## src/rtl/bus_ack_pkg.sv

```systemverilog
// Shared types for the 68000 bus-cycle termination controller.
package bus_ack_pkg;

  typedef enum logic [2:0] {
    IDLE,
    WAIT,
    EXTWAIT,
    ACK,
    ERR,
    AUTOVEC
  } state_t;

  typedef enum logic [1:0] {
    SRC_NONE,
    SRC_DUART,
    SRC_EXP
  } src_t;

  localparam logic [2:0] FC_IACK = 3'b111;

  // The timeout window only runs while a cycle is waiting for its terminator.
  function automatic logic is_waiting(input state_t s);
    return (s == WAIT) || (s == EXTWAIT);
  endfunction

endpackage

```

## src/rtl/bus_timeout_counter.sv

```systemverilog
// Saturating cycle counter; expired goes high once TIMEOUT-1 edges have been counted.
module bus_timeout_counter #(
  parameter int TIMEOUT = 255
) (
  input  logic clk,
  input  logic rst_n,
  input  logic clear,
  output logic expired
);

  localparam int CW = $clog2(TIMEOUT + 1);
  localparam logic [CW-1:0] LAST = CW'(TIMEOUT - 1);

  logic [CW-1:0] count_d, count_q;

  always_comb begin
    count_d = count_q;
    if (clear) begin
      count_d = '0;
    end else if (count_q != LAST) begin
      count_d = count_q + 1'b1;
    end
  end

  always_ff @(posedge clk or negedge rst_n) begin
    if (!rst_n) begin
      count_q <= '0;
    end else begin
      count_q <= count_d;
    end
  end

  assign expired = (count_q == LAST);

endmodule

```

## src/rtl/bus_ack_controller.sv

```systemverilog
// Generates DTACK/BERR/VPA for the 68000 bus: per-region wait states, external
// peripheral acknowledge forwarding, IACK autovectoring and a bus-error timeout.
module bus_ack_controller
  import bus_ack_pkg::*;
#(
  parameter int ROM_WAIT = 2,
  parameter int RAM_WAIT = 0,
  parameter int TIMEOUT  = 255
) (
  input  logic CLK,
  input  logic RST,
  input  logic AS,
  input  logic UDS,
  input  logic LDS,
  input  logic FC0,
  input  logic FC1,
  input  logic FC2,
  input  logic ROM_CS,
  input  logic RAM_CS,
  input  logic DUART_CS,
  input  logic EXP_CS,
  input  logic DUART_DTACK,
  input  logic EXP_DTACK,
  output logic DTACK,
  output logic BERR,
  output logic VPA
);

  localparam logic [3:0] ROM_WAIT_L = 4'(ROM_WAIT);
  localparam logic [3:0] RAM_WAIT_L = 4'(RAM_WAIT);

  state_t     state_d, state_q;
  src_t       src_d, src_q;
  logic [3:0] wait_d, wait_q;
  logic       ext_dtack_d, ext_dtack_q;
  logic       dtack_d, dtack_q;
  logic       berr_d, berr_q;
  logic       vpa_d, vpa_q;
  logic [2:0] fc;
  logic       cycle_start;
  logic       ext_ack;
  logic       timer_clear;
  logic       expired;

  assign fc          = {FC2, FC1, FC0};
  assign cycle_start = !AS && (!UDS || !LDS || (fc == FC_IACK));
  assign ext_ack     = (src_q != SRC_NONE) && !ext_dtack_q;
  assign timer_clear = !(is_waiting(state_q) && is_waiting(state_d));

  // The peripheral acknowledge is only sampled while waiting on it, so a level left
  // over from an earlier cycle or present on the start edge is never taken as an ack.
  always_comb begin
    ext_dtack_d = 1'b1;
    if (state_q == EXTWAIT) begin
      case (src_q)
        SRC_DUART: ext_dtack_d = DUART_DTACK;
        SRC_EXP:   ext_dtack_d = EXP_DTACK;
        default:   ext_dtack_d = 1'b1;
      endcase
    end
  end

  always_comb begin
    state_d = state_q;
    src_d   = src_q;
    wait_d  = wait_q;
    case (state_q)
      IDLE: begin
        if (cycle_start) begin
          src_d  = SRC_NONE;
          wait_d = '0;
          if (fc == FC_IACK) begin
            state_d = AUTOVEC;
          end else if (!ROM_CS) begin
            state_d = WAIT;
            wait_d  = ROM_WAIT_L;
          end else if (!RAM_CS) begin
            state_d = WAIT;
            wait_d  = RAM_WAIT_L;
          end else if (!DUART_CS) begin
            state_d = EXTWAIT;
            src_d   = SRC_DUART;
          end else if (!EXP_CS) begin
            state_d = EXTWAIT;
            src_d   = SRC_EXP;
          end else begin
            state_d = EXTWAIT;
          end
        end
      end
      WAIT: begin
        if (AS) begin
          state_d = IDLE;
          wait_d  = '0;
        end else if (wait_q == 4'd0) begin
          state_d = ACK;
        end else if (expired) begin
          state_d = ERR;
        end else begin
          wait_d = wait_q - 4'd1;
        end
      end
      EXTWAIT: begin
        if (AS) begin
          state_d = IDLE;
          src_d   = SRC_NONE;
        end else if (ext_ack) begin
          state_d = ACK;
        end else if (expired) begin
          state_d = ERR;
        end
      end
      ACK, ERR, AUTOVEC: begin
        if (AS) begin
          state_d = IDLE;
        end
      end
      default: state_d = IDLE;
    endcase
  end

  // VPA is held off for one edge after entering AUTOVEC so it falls one edge after cycle start.
  always_comb begin
    dtack_d = (state_d != ACK);
    berr_d  = (state_d != ERR);
    vpa_d   = !((state_d == AUTOVEC) && (state_q == AUTOVEC));
  end

  always_ff @(posedge CLK or negedge RST) begin
    if (!RST) begin
      state_q     <= IDLE;
      src_q       <= SRC_NONE;
      wait_q      <= '0;
      ext_dtack_q <= 1'b1;
      dtack_q     <= 1'b1;
      berr_q      <= 1'b1;
      vpa_q       <= 1'b1;
    end else begin
      state_q     <= state_d;
      src_q       <= src_d;
      wait_q      <= wait_d;
      ext_dtack_q <= ext_dtack_d;
      dtack_q     <= dtack_d;
      berr_q      <= berr_d;
      vpa_q       <= vpa_d;
    end
  end

  bus_timeout_counter #(
    .TIMEOUT(TIMEOUT)
  ) u_timeout (
    .clk    (CLK),
    .rst_n  (RST),
    .clear  (timer_clear),
    .expired(expired)
  );

  assign DTACK = dtack_q;
  assign BERR  = berr_q;
  assign VPA   = vpa_q;

endmodule
```

## config.mk

```make
export PLATFORM = ihp-sg13g2
export DESIGN_NAME = bus_ack_controller
export DESIGN_NICKNAME = d
export VERILOG_FILES = /design/src/rtl/bus_ack_pkg.sv /design/src/rtl/bus_timeout_counter.sv /design/src/rtl/bus_ack_controller.sv
export SDC_FILE = /design/constraint.sdc
export NUM_CORES = 1
export LEC_CHECK = 0
export BUFFER_PORTS_ARGS = -buffer_cell sg13g2_buf_2
export CAP_MARGIN = 5
export CORE_MARGIN = 30
export CORE_UTILIZATION = 52
export DETAILED_ROUTE_END_ITERATION = 7
export PLACE_DENSITY = 0.77
export SETUP_SLACK_MARGIN = 0.3
export SLEW_MARGIN = 20
export SYNTH_ARGS = -nofsm -noshare
export SYNTH_HDL_FRONTEND = slang
export SYNTH_SLANG_ARGS = --single-unit
```

## constraint.sdc

```tcl
create_clock -name CLK -period 1.04 [get_ports CLK]
set_input_delay 0.104 -clock CLK [delete_from_list [all_inputs] [get_ports CLK]]
set_output_delay 0.104 -clock CLK [all_outputs]
set_load 0.005 [all_outputs]
```

==> results.cfg, run 1 <==
[power_and_ir_drop]
internal_power_mw = 2.087
power.total_mw = 2.987
seq_power_share_pct = 44.6
pwr-share-comb_pct = 46.0
total_leakage_power_nw = 90.58
irDropWorstVdd_mv = 5.819
clock_power_share_pct = 9.3
p_per_area_nw_per_um2 = 938.6
p_sw_uw = 899.9
p_sw_share_pct = 30.13

[finish]
utilization_pct = 74.23
nFillCells = 190
multi_input_comb_area_um2 = 1256
num-nets-final = 249
ff_latch_area_um2 = 1043
drive_gt1_share_pct = 30.51
num_antenna_cells = 0
syn_to_final_growth_pct = 36.18

[sta]
period_minus_slack_ns = 1.147
drv_slew = 0
fin_skew_ns = 0.01152
postLayoutSetupSlackWorst_ns = -0.1071
worstMarginPinSlew_ns = 0.2215
setup_viol = 15
slew_headroom_pct = 91.17
rsz0062_at_grt = yes
drv_fanout = 0
fmax_mhz = 871.8
holdWs_ns = 0.09839
post-route-period-util_pct = 110.3
finalHoldViolCount = 0

[die]
pin_count = 17
start_util_pct = 54.51
dieWidth_um = 127.0
dieArea_um2 = 16140
core-area_um2 = 4287
taps = 0
rows = 17
fp.dieH_um = 127.0

[setup_path]
timing.rr.start = src_q[1]$_DFFE_PN0P_
endpoint_kind = flop
worstPathArrival_ns = 1.22
crit_required_ns = 1.11
crit_chain = o21ai_1, buf_1, and2_1, a221oi_1, nor4_2, buf_4, nor3_1
criticalPathCategory = flop to flop
reg2reg_setup_slack_ns = -0.11
r2r.worst_path.cells = 7
critPathLaunchType = flop
cpMaxStageDelayCell = dfrbpq_1
slowest_delay_ns = 0.19
critPathMaxFanout = 8
reg2reg_to = u_timeout.count_q[1]$_DFF_PN0_

[clocking]
cts_tree = done
worstSkewPairLatency_ns = 0.19
htreeDepth = 2
cts_max_path_buffers = 2
cts.sinks = 21
numCtsBuffers = 5
cts-root-buf = buf_2
cts.clk_slew.worst_paths_ns = 0.06

[status]
violations = setup timing
status = finished with violations

[global_route]
grt_max_degree = 9
grt_pass1_vias = 1329
antenna_found_initial = 0
use_metal3_pct = 6.771
grtUsagemetal2_pct = 10.53
grt_pass1_wl_um = 7797
gr-usage-metal4_pct = 0
track_usage_pct = 4.220
gr-total-overflow = 0
busiest_layer = Metal2

[synth]
postSynthNetCount = 167
synth_top_area_share_pct = 44.02
syn-cell-area_um2 = 2337
ys_warn_count = 1
post_synth.cell_area_avg_um2 = 15.27
synth_top_cells_by_area = dfrbpq_1 44%, nor3_1 5.4%, nand3_1 5.0%, nor2_1 3.7%, o21ai_1 3.5%
synthFlopType = dfrbpq_1
synth_cell_types = 29
synth_top_cell_by_area = dfrbpq_1
synthCells = 153
synth-seq-cells = 21
synth_seq_area_share_pct = 44.02

[drt]
drt-total-wl_um = 5263
routedWlPerCell_um = 22.30
drtAntennaViolNets = 0
vias = 1399
drc = 0
drtIter0Drc = 93
first_pass_iters = 4
vias_per_cell = 5.928

[placement]
hpwl_um = 3916
place_congestion = 0.5314
io_buffer_count = 16

[hold_path]
min_path_cells = 4
holdCritStartpoint = DUART_DTACK
hold_path_class = input pin to flop
min_to = ext_dtack_q$_DFF_PN1_

[job]
max_cap_violations = 0
## cell usage after synthesis, types with 3 or more instances
cell type	instances
o21ai_1	9
nand2b_1	6
xnor2_1	4
nor3_1	14
xor2_1	3
nand3b_1	4
a221oi_1	3
nor2_1	12
nand4_1	3
mux2_1	3
nand3_1	13
or2_1	3
dfrbpq_1	21
nand2_1	7
a21oi_1	6
a21o_1	5
nor2b_1	4
and2_1	6
inv_1	13
## power groups by stage
stage | sequential [mW] | combinational [mW] | clock [mW]
3_5_place_dp | 1.34 | 1.06 | 0
3_3_place_gp | 1.33 | 1.03 | 0
5_1_grt | 1.34 | 1.48 | 0.309
2_1_floorplan | 1.35 | 0.629 | 0
4_1_cts | 1.32 | 1.14 | 0.286
6_report | 1.33 | 1.38 | 0.279
## repair_timing
item / CTS / global route
pin swaps: 3 / 8
resized for setup: 13 / 27
setup buffers: 4 / 3
hold buffers: 0 / 0
endpoints found under the setup margin: 19 / 20
## worst max-delay path by stage
stage | slack, ns | from | endpoint | depth (start not counted)
floorplan | 0.008 | state_q[2]$_DFF_PN0_ | u_timeout.count_q[1]$_DFF_PN0_ | 7
global placement | -0.04 | u_timeout.count_q[7]$_DFF_PN0_ | u_timeout.count_q[5]$_DFF_PN0_ | 7
detailed placement | -0.09 | u_timeout.count_q[7]$_DFF_PN0_ | u_timeout.count_q[0]$_DFF_PN0_ | 7
CTS | -0.08 | u_timeout.count_q[3]$_DFF_PN0_ | u_timeout.count_q[1]$_DFF_PN0_ | 7
global route | -0.18 | src_q[1]$_DFFE_PN0P_ | u_timeout.count_q[1]$_DFF_PN0_ | 7
finish | -0.11 | src_q[1]$_DFFE_PN0P_ | u_timeout.count_q[1]$_DFF_PN0_ | 7
## critical path: cells and delay by family (launching register included)
family          cells  cell delay, ns
compound gates      2            0.28
buf+inv             2            0.29
flops               1            0.19
simple gates        3            0.28
## per-stage QoR
step	setup slack, ns	cells	setup TNS [ns]	instance area (um^2)
floorplan	0.007747	153	0	2366
detailed placement	-0.08710	221	-0.7381	2865
finish	-0.1071	236	-1.219	3182
global placement	-0.04470	221	-0.3583	2865
global route	-0.1772	236	-2.083	3182
CTS	-0.07780	233	-0.7833	3019
## cells by family (layout without fill, tap and decap cells)
group,count (synthesis),after routing,synth area share (%)
AO/OA/AOI/OAI,24,24,10.87
XOR/XNOR,7,7,4.348
buffers and inverters,19,102,6.755
flip-flops,21,21,44.02
multiplexers,3,3,2.329
AND/OR/NAND/NOR,79,79,31.68
## registers in the layout, summed over array words and instances (netlist names)
name / count
wait_q: 4
src_q: 2
BERR: 1
DTACK: 1
VPA: 1
ext_dtack_q: 1
u_timeout.count_q: 8
state_q: 3
## layout make-up
type / instances / area share, %
sequential: 21 / 32.78
clock inverter: 3 / 0.5131
inverter: 13 / 2.223
timing repair buffer: 81 / 23.60
multi-input combinational: 113 / 39.45
clock buffer: 5 / 1.425
## metal layers
layer | share of wire (%) | wire (um)
Metal5 | 0.038 | 2
Metal4 | 8.6 | 454
Metal3 | 42 | 2206
Metal2 | 49 | 2600
## layout by cell type (no fill, tap or decap), types with 6 or more instances in the layout
master    instances
nor3_1           11
nor2_1            6
nor2_2            6
nand3_1          13
buf_1            45
dfrbpq_2          8
buf_2            33
buf_8             6
dfrbpq_1         13
o21ai_1           9
inv_1            16
No activity file was read; power rests on OpenSTA's default activity.
==> inputs of run 2 (changes only) <==
- CORE_UTILIZATION: 52 -> 55
- clock period: 1.04 -> 1.3 ns (I/O delays scaled with it)
==> results.cfg, run 2 (same netlist as run 1, synthesis figures left out) <==
[drt]
first_pass_iters = 4
routed-wl-metal3_um = 2033
drtIter0Drc = 75
wl_metal2_um = 2814
metal4WireLength_um = 368
drt-total-wl_um = 5216
routedWlPerCell_um = 23.39
drtAntennaViolNets = 0
vias = 1391
vias_per_cell = 6.238
drc = 0

[power_and_ir_drop]
p_per_area_nw_per_um2 = 749.6
clock_power_share_pct = 9.9
internal_power_mw = 1.565
p_sw_uw = 714.8
p_sw_share_pct = 31.36
pwr-share-comb_pct = 42.5
power.total_mw = 2.280
total_leakage_power_nw = 87.25
irDropWorstVdd_mv = 5.051
seq_power_share_pct = 47.6

[setup_path]
cpMaxStageDelayCell = dfrbpq_2
endpoint_kind = flop
slowest_delay_ns = 0.24
crit_family = compound AO/OA/AOI/OAI gates
crit_buf_inv = 2
crit_chain = nand3b_1, a221oi_1, buf_2, a21oi_2, a221oi_1, buf_4, nor3_2
criticalPathCategory = flop to flop
crit_top_cell = a221oi_1
crit_required_ns = 1.38
critPathMaxFanout = 8
critPathLaunchType = flop
worstPathArrival_ns = 1.27

[sta]
fmax_mhz = 838.4
drv_slew = 0
worstMarginPinSlew_ns = 0.2276
setup_viol = 0
period_minus_slack_ns = 1.193
drv_fanout = 0
finalSetupTns_ns = 0
slew_headroom_pct = 90.92
finalHoldViolCount = 0
fin_skew_ns = 0.01358
post-route-period-util_pct = 91.75
postLayoutSetupSlackWorst_ns = 0.1072
rsz0062_at_grt = yes

[clocking]
cts-root-buf = buf_2
numCtsBuffers = 5
worstSkewPairLatency_ns = 0.19
cts_max_path_buffers = 2
htreeDepth = 2
ctsHoldBuffers = 0
cts_tree = done
cts.sinks = 21
cts.clk_slew.worst_paths_ns = 0.07

[placement]
hpwl_um = 3271
place_congestion = 0.5061
io_buffer_count = 16
place_ws_ns = 0.04646

[die]
dieWidth_um = 125.2
fp.dieH_um = 125.2
dieArea_um2 = 15670
pin_count = 17
taps = 0
start_util_pct = 56.12
rows = 17
core-area_um2 = 4164

[finish]
mostFrequentLayoutCells = 42 x buf_1, 28 x buf_2, 16 x inv_1
nFillCells = 195
num-nets-final = 236
drive_gt1_share_pct = 30.94
syn_to_final_growth_pct = 30.12
num_antenna_cells = 0
multi_input_comb_area_um2 = 1290
largest_reg_flops = 8
ff_latch_area_um2 = 1052
top_regs = u_timeout.count_q: 8 flops, wait_q: 4 flops, state_q: 3 flops
regMostFlops = u_timeout.count_q
final_common_cell = buf_1
utilization_pct = 73.03

[status]
status = finished, final reports clean

[hold_path]
hold_path_class = input pin to flop

[global_route]
grt_pass1_wl_um = 8035
gr-total-overflow = 0
track_usage_pct = 4.456
antenna_found_initial = 0
grt_max_degree = 9
grt_pass1_vias = 1301

[job]
max_cap_violations = 0
==> run 2: changes by cell type in the layout (fill, tap and decap cells not counted), moves of 2 or more <==
cell      previous run  this run
buf_2               33        28
dfrbpq_1            13         8
buf_8                6         1
nor2_1               6        10
nand2_1              4         6
nor3_1              11         3
nor3_2               3        11
dfrbpq_2             8        13
nor2_2               6         2
nand2_2              3         1
buf_1               45        42
==> run 2: cell type report <==
type	count	area share, %
Multi-Input combinational cell	113	42.42
Sequential cell	21	34.61
Timing Repair Buffer	68	18.62
Inverter	13	2.327
Clock buffer	5	1.492
Clock inverter	3	0.5370
==> run 2: routing by layer <==
| metal | vias to the layer above | global-route usage, % | part of all wire, % |
|---|---|---|---|
| Metal1 | 685 | - | - |
| Metal2 | 631 | 12.28 | 54 |
| Metal3 | 75 | 6.259 | 39 |
| Metal4 | 0 | 0 | 7.1 |
| Metal5 | - | 0 | 0 |
==> run 2: worst register-to-register path, delay by kind of cell, from the launching register on <==
kind,cells,stage delay [ns]
buffers and inverters,2,0.32
flip-flops,1,0.24
AND/OR/NAND/NOR,2,0.16
AO/OA/AOI/OAI,3,0.39
==> run 2: path summary, 6_finish.rpt <==
| check | startpoint | to | slack (ns) | cells past startpoint |
|---|---|---|---|---|
| worst max register to register | state_q[0]$_DFF_PN0_ | u_timeout.count_q[1]$_DFF_PN0_ | 0.11 | 7 |
| min in group asynchronous | RST | u_timeout.count_q[7]$_DFF_PN0_ | 0.16 | 1 |
| worst max-delay path | state_q[0]$_DFF_PN0_ | u_timeout.count_q[1]$_DFF_PN0_ | 0.11 | 7 |
| worst min-delay path | AS | VPA$_DFF_PN1_ | 0.11 | 2 |
| max in group asynchronous | RST | src_q[1]$_DFFE_PN0P_ | 0.84 | 2 |
| worst min register to register | wait_q[0]$_DFFE_PN0P_ | wait_q[0]$_DFFE_PN0P_ | 0.35 | 2 |
==> run 2: power by group through the flow <==
| stage | combinational, mW | sequential [mW] | clock (mW) |
|---|---|---|---|
| floorplan | 0.499 | 1.08 | 0 |
| finish | 0.968 | 1.09 | 0.226 |
| detailed placement | 0.619 | 1.11 | 0 |
| global placement | 0.612 | 1.10 | 0 |
| global route | 1.04 | 1.09 | 0.256 |
| CTS | 0.825 | 1.08 | 0.231 |
==> run 2: per-stage QoR <==
| step | hold slack [ns] | cell area, um^2 | instances |
|---|---|---|---|
| after floorplan | 0.2270 | 2355 | 153 |
| after global placement | 0.2791 | 2509 | 177 |
| after CTS | 0.09989 | 2901 | 211 |
| after detailed placement | 0.2938 | 2509 | 177 |
| after global routing | 0.09763 | 3041 | 223 |
| final | 0.1144 | 3041 | 223 |
==> run 2: timing repair <==
item                       4_1_cts  5_1_grt
setup buffers                   26       12
gates resized for setup         33        9
pin swaps                       25       20
setup endpoints to repair       14       17
==> inputs of run 3 (changes only) <==
- PLACE_DENSITY: 0.77 -> default
- PLACE_DENSITY_LB_ADDON: default -> 0.08
- clock period: 1.3 -> 1.4 ns (I/O delays scaled with it)
==> results.cfg, run 3 (same netlist as run 1, synthesis figures left out) <==
[setup_path]
cpMaxStageDelayCell = dfrbpq_2
crit_start = state_q[2]$_DFF_PN0_
critPathLaunchType = flop
slowest_delay_ns = 0.25
worstPathArrival_ns = 1.35
crit_chain = nand3b_1, a221oi_1, a21oi_1, a221oi_1, buf_4, nor3_1
crit_cells = 6
crit_buf_inv = 1
critPathMaxFanout = 8
endpoint_kind = flop
worstSetupEndpoint = u_timeout.count_q[4]$_DFF_PN0_
crit_required_ns = 1.48
timing.rr.start = state_q[2]$_DFF_PN0_
reg2reg_to = u_timeout.count_q[4]$_DFF_PN0_
r2r.worst_path.cells = 6
reg2reg_setup_slack_ns = 0.13
crit_family = compound AO/OA/AOI/OAI gates
crit_top_cell = a221oi_1
criticalPathCategory = flop to flop

[power_and_ir_drop]
p_sw_share_pct = 31.68
internal_power_mw = 1.391
irDropWorstVdd_mv = 6.568
p_sw_uw = 644.9
seq_power_share_pct = 48.9
pwr-share-comb_pct = 40.5
total_leakage_power_nw = 92.78
p_per_area_nw_per_um2 = 710.1
clock_power_share_pct = 10.6

[placement]
hpwl_um = 3467
place_congestion = 0.4805
io_buffer_count = 16
place_ws_ns = 0.08359
dp.cells = 172

[drt]
vias_per_cell = 6.512
vias = 1335
drtIter0Drc = 87
first_pass_iters = 4
drtAntennaViolNets = 0
drt-total-wl_um = 5031
routedWlPerCell_um = 24.54
drc = 0

[sta]
slew_headroom_pct = 90.45
drv_slew = 0
setup_viol = 0
drv_fanout = 0
fin_skew_ns = 0.01580
worstMarginPinSlew_ns = 0.2396
holdWs_ns = 0.1433
finalHoldViolCount = 0
rsz0062_at_grt = yes
postLayoutSetupSlackWorst_ns = 0.1334
period_minus_slack_ns = 1.267
finalSetupTns_ns = 0
fmax_mhz = 789.5
post-route-period-util_pct = 90.47

[finish]
drive_gt1_share_pct = 28.78
stdcell_count = 205
utilization_pct = 68.85
final_common_cell = buf_1
num-nets-final = 218
regMostFlops = u_timeout.count_q
num_antenna_cells = 0
nFillCells = 212
largest_reg_flops = 8
syn_to_final_growth_pct = 22.67
mostFrequentLayoutCells = 27 x buf_1, 25 x buf_2, 16 x inv_1
top_regs = u_timeout.count_q: 8 flops, wait_q: 4 flops, state_q: 3 flops

[global_route]
antenna_found_initial = 0
grt_pass1_wl_um = 7639
track_usage_pct = 4.282
gr-total-overflow = 0
grt_pass1_vias = 1236
grt_max_degree = 9

[clocking]
cts-root-buf = buf_2
cts_tree = done
cts_max_path_buffers = 2
htreeDepth = 2
cts.sinks = 21
worstSkewPairLatency_ns = 0.20
numCtsBuffers = 5
cts.clk_slew.worst_paths_ns = 0.08

[status]
status = finished, final reports clean

[job]
max_cap_violations = 0

[die]
pin_count = 17
rows = 17
start_util_pct = 56.12
dieWidth_um = 125.2
dieArea_um2 = 15670
core-area_um2 = 4164
fp.dieH_um = 125.2
taps = 0

[hold_path]
min_path_cells = 4
hold_path_class = input pin to flop
==> run 3: cell types whose count changed in the layout (fill, tap and decap cells not counted), sizes merged <==
cell / delta
buf: -18
==> run 3: power by group through the flow <==
| stage | Sequential, mW | Clock [mW] | Combinational (mW) |
|---|---|---|---|
| after global placement | 1.02 | 0 | 0.546 |
| final | 0.996 | 0.215 | 0.824 |
| after global routing | 1.00 | 0.242 | 0.884 |
| after CTS | 0.994 | 0.221 | 0.703 |
| after floorplan | 0.996 | 0 | 0.448 |
| after detailed placement | 1.02 | 0 | 0.559 |
==> run 3: area by class of cell <==
class	count	area, um^2	share of cell area [%]
Sequential cell	21	1051	36.65
Timing Repair Buffer	50	420.9	14.68
Multi-Input combinational cell	113	1263	44.05
Clock inverter	3	16.33	0.5696
Clock buffer	5	45.36	1.582
Inverter	13	70.76	2.468
==> run 3: stage by stage <==
| stage | power (mW) | cell area (um^2) |
|---|---|---|
| 6_report | 2.036 | 2867 |
| 3_5_place_dp | 1.583 | 2460 |
| 4_1_cts | 1.918 | 2731 |
| 5_1_grt | 2.127 | 2867 |
| 2_1_floorplan | 1.444 | 2337 |
| 3_3_place_gp | 1.567 | 2460 |
==> run 3: what timing repair did <==
action	CTS	global route
hold buffers	0	0
resized for setup	25	10
pin swaps	16	14
setup buffers	13	12
endpoints found under the setup margin	12	13
==> run 3: how the worst min path moves through the flow <==
stage,from,to,slack (ns)
6_report,DUART_DTACK,ext_dtack_q$_DFF_PN1_,0.14
5_1_grt,DUART_DTACK,ext_dtack_q$_DFF_PN1_,0.13
3_3_place_gp,wait_q[3]$_DFFE_PN0P_,wait_q[3]$_DFFE_PN0P_,0.28
3_5_place_dp,wait_q[3]$_DFFE_PN0P_,wait_q[3]$_DFFE_PN0P_,0.29
4_1_cts,DUART_DTACK,ext_dtack_q$_DFF_PN1_,0.13
2_1_floorplan,RST,BERR$_DFF_PN1_,0.24
==> run 3: tightest hold or removal path: stages <==
cell     delay (ns)
buf_2          0.05
nor3_1         0.03
a21oi_1        0.04
nor2_1         0.03
==> run 3: metal layers <==
| metal | GRT usage (%) | vias to the layer above | wire length [um] | part of all wire, % |
|---|---|---|---|---|
| Metal1 | - | 652 | - | - |
| Metal3 | 6.009 | 89 | 1868 | 37 |
| Metal2 | 11.69 | 592 | 2741 | 54 |
| Metal5 | 0 | - | 1 | 0.020 |
| Metal4 | 0.1178 | 2 | 420 | 8.3 |
